==> config.mk <==
export PLATFORM = asap7
export DESIGN_NAME = obc_answer_responder
export DESIGN_NICKNAME = d
export VERILOG_FILES = /design/src/rtl/error_checking_pkg.sv /design/src/rtl/obc_answer_responder.sv
export SDC_FILE = /design/constraint.sdc
export NUM_CORES = 1
export LEC_CHECK = 0
export BUFFER_PORTS_ARGS = -buffer_cell BUFx2_ASAP7_75t_R
export CAP_MARGIN = 25
export CELL_PAD_IN_SITES_DETAIL_PLACEMENT = 1
export CELL_PAD_IN_SITES_GLOBAL_PLACEMENT = 1
export CORE_MARGIN = 2.5
export CORE_UTILIZATION = 40
export CORNER = WC
export DETAILED_ROUTE_END_ITERATION = 6
export GPL_TIMING_DRIVEN = 0
export PLACE_DENSITY_LB_ADDON = 0.1
export RECOVER_POWER = 50
export SKIP_CTS_REPAIR_TIMING = 1
export SLEW_MARGIN = 20
export SYNTH_ARGS = -nofsm -noshare
export SYNTH_HDL_FRONTEND = slang
export SYNTH_SLANG_ARGS = --single-unit
==> constraint.sdc <==
# times in ps, capacitances in fF
create_clock -name clk -period 415 [get_ports clk]
set_input_delay 62.25 -clock clk [delete_from_list [all_inputs] [get_ports clk]]
set_output_delay 62.25 -clock clk [all_outputs]
set_load 0.5 [all_outputs]
==> src/rtl/error_checking_pkg.sv <==
// Shared definitions for the error-checking watchdog protocol: the question
// width, the responder FSM encodings and the fixed question->answer transform
// that both the OBC responder and the supervisor-side checker use.
package error_checking_pkg;

  // Width of a supervisor question and of the matching answer.
  localparam int QUESTION_W = 4;

  // Responder FSM encodings (kept as plain constants so legacy tools and the
  // supervisor checker can compare raw state values).
  localparam logic [1:0] ST_IDLE    = 2'd0;
  localparam logic [1:0] ST_WAIT    = 2'd1;
  localparam logic [1:0] ST_PRESENT = 2'd2;

  // Fixed transform: bit 0 is the inverted LSB, every higher bit is the XOR of
  // the question bit and its lower neighbour.
  function automatic logic [QUESTION_W-1:0] obc_answer(input logic [QUESTION_W-1:0] q);
    logic [QUESTION_W-1:0] a;
    a[0] = ~q[0];
    for (int i = 1; i < QUESTION_W; i++) begin
      a[i] = q[i] ^ q[i-1];
    end
    return a;
  endfunction

endpackage

==> src/rtl/obc_answer_responder.sv <==
// OBC-side responder of the watchdog protocol. Captures a question, waits a
// programmable delay, then presents the transformed answer until the
// supervisor acknowledges it or the ack window expires. Questions arriving
// while an exchange is in flight are dropped and flagged as overruns.
module obc_answer_responder
  import error_checking_pkg::*;
#(
  parameter int RESP_DELAY  = 2,
  parameter int ACK_TIMEOUT = 8,
  parameter int CNT_W       = 8
) (
  input  logic                  clk,
  input  logic                  reset,
  input  logic                  enable,
  input  logic                  question_valid,
  input  logic [QUESTION_W-1:0] question,
  input  logic                  answer_ack,
  input  logic                  inject_fault,
  output logic [QUESTION_W-1:0] answer,
  output logic                  answer_valid,
  output logic                  busy,
  output logic [CNT_W-1:0]      answered_cnt,
  output logic                  timeout_err,
  output logic                  overrun
);

  // Delay counter holds RESP_DELAY (0..15); ack counter must reach ACK_TIMEOUT-1.
  localparam int DELAY_W = 4;
  localparam int ACK_W   = (ACK_TIMEOUT > 1) ? $clog2(ACK_TIMEOUT) : 1;

  localparam logic [DELAY_W-1:0] DELAY_LOAD = DELAY_W'(RESP_DELAY);
  localparam logic [ACK_W-1:0]   ACK_LAST   = ACK_W'(ACK_TIMEOUT - 1);
  localparam logic [1:0]         ST_AFTER_CAPTURE = (RESP_DELAY == 0) ? ST_PRESENT : ST_WAIT;

  logic [1:0]            state_q,     state_d;
  logic [DELAY_W-1:0]    delay_cnt_q, delay_cnt_d;
  logic [ACK_W-1:0]      ack_cnt_q,   ack_cnt_d;
  logic [QUESTION_W-1:0] answer_q,    answer_d;
  logic [CNT_W-1:0]      cnt_q,       cnt_d;
  logic                  timeout_q,   timeout_d;
  logic                  overrun_q,   overrun_d;

  // Next-state logic for the FSM, counters and registered outputs.
  always_comb begin
    state_d     = state_q;
    delay_cnt_d = delay_cnt_q;
    ack_cnt_d   = ack_cnt_q;
    answer_d    = answer_q;
    cnt_d       = cnt_q;
    timeout_d   = 1'b0;
    // Any question seen while not idle is dropped, including on the exit edge,
    // so a new exchange can never start back-to-back with the previous one.
    overrun_d   = question_valid && (state_q != ST_IDLE);

    case (state_q)
      ST_IDLE: begin
        ack_cnt_d = '0;
        if (enable && question_valid) begin
          // Fault injection flips only bit 0 so the supervisor sees a mismatch.
          answer_d    = obc_answer(question) ^ QUESTION_W'(inject_fault);
          delay_cnt_d = DELAY_LOAD;
          state_d     = ST_AFTER_CAPTURE;
        end
      end

      ST_WAIT: begin
        if (!enable) begin
          state_d     = ST_IDLE;
          delay_cnt_d = '0;
        end else begin
          // Leaving at 1 (not 0) makes valid rise RESP_DELAY+1 edges after capture.
          delay_cnt_d = delay_cnt_q - 1'b1;
          if (delay_cnt_q <= 4'd1) begin
            state_d   = ST_PRESENT;
            ack_cnt_d = '0;
          end
        end
      end

      ST_PRESENT: begin
        if (!enable) begin
          // Silent abort: no count, no error pulse.
          state_d   = ST_IDLE;
          ack_cnt_d = '0;
        end else if (answer_ack) begin
          // Ack wins over a timeout falling on the same edge.
          state_d   = ST_IDLE;
          ack_cnt_d = '0;
          cnt_d     = cnt_q + 1'b1;
        end else if (ack_cnt_q == ACK_LAST) begin
          state_d   = ST_IDLE;
          ack_cnt_d = '0;
          timeout_d = 1'b1;
        end else begin
          ack_cnt_d = ack_cnt_q + 1'b1;
        end
      end

      default: begin
        state_d     = ST_IDLE;
        delay_cnt_d = '0;
        ack_cnt_d   = '0;
      end
    endcase
  end

  // State and output registers; reset clears everything without emitting pulses.
  always_ff @(posedge clk or negedge reset) begin
    if (!reset) begin
      state_q     <= ST_IDLE;
      delay_cnt_q <= '0;
      ack_cnt_q   <= '0;
      answer_q    <= '0;
      cnt_q       <= '0;
      timeout_q   <= 1'b0;
      overrun_q   <= 1'b0;
    end else begin
      state_q     <= state_d;
      delay_cnt_q <= delay_cnt_d;
      ack_cnt_q   <= ack_cnt_d;
      answer_q    <= answer_d;
      cnt_q       <= cnt_d;
      timeout_q   <= timeout_d;
      overrun_q   <= overrun_d;
    end
  end

  assign answer       = answer_q;
  assign answer_valid = (state_q == ST_PRESENT);
  assign busy         = (state_q != ST_IDLE);
  assign answered_cnt = cnt_q;
  assign timeout_err  = timeout_q;
  assign overrun      = overrun_q;

endmodule

==> impl_metrics.tcl, run 1 <==
set metrics [dict create \
    outcome "completed" \
    path_clk_slew_ps 63 \
    post-route-min-period_ps 378 \
    fp.dieArea_um2 134 \
    worstMarginPinSlew_ps 155 \
    overflow 0 \
    grt_pass1_wl_um 572 \
    drc 0 \
    diodes 0 \
    r2r_start "state_q[0]" \
    netlist_area_um2 17.3 \
    cts_max_path_buffers 2 \
    synth_cells 116 \
    crit_path_frequent_cell "BUFx2" \
    yosys_warnings 1 \
    fp.dieW_um 11.6 \
    dr_total_vias 1164 \
    crit_chain "BUFx2 -> INVx3 -> OR4x1 -> INVx1 -> AO32x1 -> BUFx2" \
    die_h_um 11.6 \
    wl_per_cell_um 1.61 \
    avgSynthCellArea_um2 0.149 \
    critPathMaxStageDelay_ps 92 \
    whs_path_depth 2 \
    rrSetupSlack_ps 37 \
    portBuffers 25 \
    path_class "register to register" \
    ys_seq_area_frac 0.504 \
    fin_util 0.539 \
    initial_core_util 0.427 \
    hp-class "input pin to register" \
    hp-start "question_valid" \
    cts.htree.levels 1 \
    period_share 0.911 \
    endpoint_kind "register" \
    clk_latency_ps 74 \
    syn_to_final_growth_pct 26.5 \
    core-area_um2 40.6 \
    vdd_drop_max_uv 2340 \
    cp_slowest_cell "DFFASRHQNx1" \
    rsz0062_at_grt "no" \
    grt_max_degree 24 \
    cp_num_buf_inv 4 \
    final_nets 179 \
    drt-total-wl_um 344 \
    slew_violations 0 \
    finalSetupViolCount 0 \
    fp-row-count 23 \
    crit_family "buffers and inverters" \
    synth-seq-cells 23 \
    crit_arrival_ps 435 \
    design_area_um2 21.9 \
    synth_cell_type_count 23 \
    ios 26 \
    cp-startpoint "state_q[0]" \
    hold_viol 0 \
    clock-sinks 23 \
    finClkSkew_ps 9.30 \
    grt_pass1_vias 1131 \
    rr_endpoint "state_q[1]" \
    tritoncts "built" \
    reg2regPathDepth 6 \
    drt_pass1_iterations 2 \
    fillCellCount 300 \
    clock-root-buffer "BUFx2" \
    post_dp_cell_area_um2 21.4 \
    vias_per_cell 5.44 \
    final.setup.tns_ps 0 \
    cts_buffers 3 \
    critPathRequiredTime_ps 472 \
    worstHoldEndpoint "overrun" \
    layout-drive-gt1-share 0.351 \
    antenna_left 0 \
    start_kind "register" \
    dpl.hpwl_um 282 \
    max_freq_mhz 2640 \
    grt_usage 0.0331 \
    dr.first_iter.drc_count 19 \
    p_per_area_mw_per_mm2 7410 \
    cap_violations 0 \
    slew_headroom 0.516 \
    power.leakage_nw 195 \
    gp_congestion 0.517 \
    cp_max_fo 9 \
]
cell usage after synthesis (all sizes together):
cell,count,share of area
OR4,3,0.018
BUF,4,0.019
INV,20,0.052
OR3,7,0.035
AO21,3,0.015
NAND2,9,0.045
OR2,2,0.010
XOR2,1,0.0093
DFFASRHQN,23,0.50
NOR2,4,0.020
TIEHI,1,0.0025
AND4,1,0.0059
OAI21,6,0.040
AND2,7,0.035
OA21,7,0.041
AO32,1,0.0067
OAI22,2,0.017
AOI21,1,0.0067
XNOR2,10,0.095
AND3,4,0.020
cell families (layout without fill, tap and decap cells):
| logic type | count (synthesis) | in the layout | synth area share |
|---|---|---|---|
| buf+inv | 24 | 54 | 0.0716 |
| simple gates | 37 | 37 | 0.190 |
| other cells | 1 | 23 | 0.00253 |
| xor+xnor | 11 | 11 | 0.104 |
| flops | 23 | 23 | 0.504 |
| compound gates | 20 | 20 | 0.127 |
registers in the layout, indices dropped and copies added, names as in the netlist:
register      count
overrun           1
delay_cnt_q       4
answered_cnt      8
answer            4
timeout_err       1
state_q           2
ack_cnt_q         3
power by group:
group	switching, W	internal [W]	total (W)
registers	0.00000902	0.0000580	0.0000671
clock network	0.0000157	0.0000138	0.0000294
logic	0.0000316	0.0000340	0.0000657
total	0.0000562	0.000106	0.000162
routing by layer:
| layer | wire length (um) | part of all wire | GRT usage |
|---|---|---|---|
| M6 | 0 | 0 | 0 |
| M3 | 164 | 0.48 | 0.0637 |
| M7 | 0 | 0 | 0 |
| M2 | 129 | 0.38 | 0.0682 |
| M4 | 33 | 0.096 | 0.0166 |
| M5 | 16 | 0.047 | 0.0136 |
layout make-up:
| type | count | area, um2 | share of cell area |
|---|---|---|---|
| plain buffers | 4 | 0.292 | 0.0133 |
| well taps | 46 | 1.34 | 0.0613 |
| flip-flops and latches | 23 | 8.72 | 0.398 |
| tie cells | 23 | 1.01 | 0.0460 |
| multi-input cells | 68 | 7.30 | 0.334 |
| clock buffers | 4 | 0.423 | 0.0193 |
| repair buffers | 26 | 1.90 | 0.0866 |
| inverters | 20 | 0.904 | 0.0413 |
how the worst max path moves through the flow:
stage,to,slack (ps),cells past startpoint
finish,state_q[1],37,6
global route,state_q[1],19,6
CTS,answered_cnt[5],43,4
detailed placement,answered_cnt[5],53,4
global placement,answered_cnt[5],58,4
floorplan,answered_cnt[5],73,4
metrics by stage:
stage | hold WS, ps | setup slack (ps) | instances | power [W]
2_1_floorplan | 34.0 | 72.8 | 138 | 0.000117
3_3_place_gp | 90.9 | 58.2 | 209 | 0.000134
3_5_place_dp | 95.2 | 53.2 | 209 | 0.000136
4_1_cts | 2.59 | 42.9 | 213 | 0.000165
5_1_grt | 3.22 | 18.9 | 214 | 0.000171
6_report | 7.48 | 36.8 | 214 | 0.000162
layout by cell type, fill, tap and decap left out:
cell / n
OAI21x1: 6
AND3x1: 4
BUFx10: 1
AND2x2: 7
OR3x1: 7
XOR2x2: 1
AND4x1: 1
INVx3: 1
AO32x1: 1
AOI21x1: 1
XNOR2x1: 3
DFFASRHQNx1: 23
NAND2x1: 9
TIEHIx1: 23
XNOR2x2: 7
OAI22x1: 2
OR2x2: 2
NOR2x1: 4
OA21x2: 7
AO21x1: 3
INVx1: 19
BUFx2: 33
OR4x1: 3
(Power assumes the default switching activity.)
==> run 2, diff against run 1 <==
MAX_ROUTING_LAYER = M5   (was unset)
==> impl_metrics.tcl, run 2 (synthesis gave the netlist of run 1 again) <==
set metrics [dict create \
    drt_pass1_iterations 2 \
    endpoint_kind "register" \
    cp_num_buf_inv 4 \
    clk_latency_ps 75 \
    crit_arrival_ps 435 \
    crit_path_frequent_cell "BUFx2" \
    slew_headroom 0.516 \
    grt_pass1_vias 1123 \
    final_nets 179 \
    fin_hold_ws_ps 7.06 \
    initial_core_util 0.427 \
    mostFrequentLayoutCells "BUFx2 (33), DFFASRHQNx1 (23), TIEHIx1 (23), INVx1 (19), NAND2x1 (9)" \
    dr.first_iter.drc_count 17 \
    dp.cells 209 \
    crit_chain "BUFx2 -> INVx3 -> OR4x1 -> INVx1 -> AO32x1 -> BUFx2" \
    slew_violations 0 \
    path_class "register to register" \
    rrSetupSlack_ps 37 \
    r2r_start "state_q[0]" \
    cts_buffers 3 \
    p_clk_frac 0.182 \
    dr_total_vias 1154 \
    dpl.hpwl_um 282 \
    period_share 0.911 \
    antenna_left 0 \
    wl_per_cell_um 1.61 \
    power.leakage_nw 195 \
    cp_slowest_cell "DFFASRHQNx1" \
    worstMarginPinSlew_ps 155 \
    fp.dieW_um 11.6 \
    p_total_w 0.000162 \
    crit_family "buffers and inverters" \
    critPathMaxStageDelay_ps 92 \
    cts_max_path_buffers 2 \
    clock-root-buffer "BUFx2" \
    fp-row-count 23 \
    gp_congestion 0.557 \
    grt_max_degree 24 \
    finalSetupViolCount 0 \
    worstHoldEndpoint "overrun" \
    fin_cells 214 \
    switching_share 0.347 \
    path_clk_slew_ps 64 \
    cp_max_fo 9 \
    drc 0 \
    vias_per_cell 5.39 \
    p_switching_w 0.0000563 \
    outcome "completed" \
    core-area_um2 40.6 \
    finClkSkew_ps 9.60 \
    grt_pass1_wl_um 575 \
    tritoncts "built" \
    p_seq_frac 0.413 \
    cts.htree.levels 1 \
    syn_to_final_growth_pct 26.5 \
    p_int_w 0.000106 \
    layout-drive-gt1-share 0.351 \
    hp-start "question_valid" \
    design_area_um2 21.9 \
    drt-total-wl_um 345 \
    rr_endpoint "state_q[1]" \
    post-route-min-period_ps 378 \
    critPathRequiredTime_ps 472 \
    clock-sinks 23 \
    grt_usage 0.0432 \
    start_kind "register" \
    p_per_area_mw_per_mm2 7420 \
    fp.dieArea_um2 134 \
    vdd_drop_max_uv 2350 \
    diodes 0 \
    final.setup.tns_ps 0 \
    whs_path_depth 2 \
    post_dp_cell_area_um2 21.4 \
    p_comb_frac 0.405 \
    hp-class "input pin to register" \
    portBuffers 25 \
    max_freq_mhz 2650 \
    ios 26 \
    hold_viol 0 \
    largest_reg_flops 8 \
    cap_violations 0 \
    rsz0062_at_grt "no" \
    reg2regPathDepth 6 \
    overflow 0 \
    final_common_cell "BUFx2" \
    die_h_um 11.6 \
]
run 2: layer usage:
metal  vias up  wire (um)  track usage
M4          18         31       0.0160
M2         640        133       0.0687
M1         441          -            -
M3          55        163       0.0635
M7           -          0            -
M5           0         17       0.0139
M6           0          0            -
run 2: how the worst max path moves through the flow:
stage / startpoint / end / cells after the start
after global routing: state_q[0] / state_q[1] / 6
after detailed placement: answered_cnt[2] / answered_cnt[5] / 4
after floorplan: answered_cnt[2] / answered_cnt[5] / 4
after global placement: answered_cnt[2] / answered_cnt[5] / 4
final: state_q[0] / state_q[1] / 6
after CTS: answered_cnt[2] / answered_cnt[5] / 4
run 2: cell type report:
class	instances	area (um2)
tie cells	23	1.01
fillers	300	18.7
well taps	46	1.34
multi-input cells	68	7.30
inverters	20	0.904
plain buffers	4	0.292
flip-flops and latches	23	8.72
clock buffers	4	0.423
repair buffers	26	1.90
run 2: power groups by stage:
stage                     registers [W]  logic (W)  clock network [W]
after floorplan               0.0000672  0.0000502                  0
after global placement        0.0000682  0.0000660                  0
after detailed placement      0.0000686  0.0000673                  0
after CTS                     0.0000672  0.0000675          0.0000303
after global routing          0.0000680  0.0000707          0.0000320
final                         0.0000671  0.0000658          0.0000295
run 2: stage by stage:
step,utilization,setup slack [ps]
2_1_floorplan,-,72.8
3_3_place_gp,0.528,58.2
3_5_place_dp,0.528,53.2
4_1_cts,0.539,42.9
5_1_grt,0.539,18.9
6_report,0.539,37.0
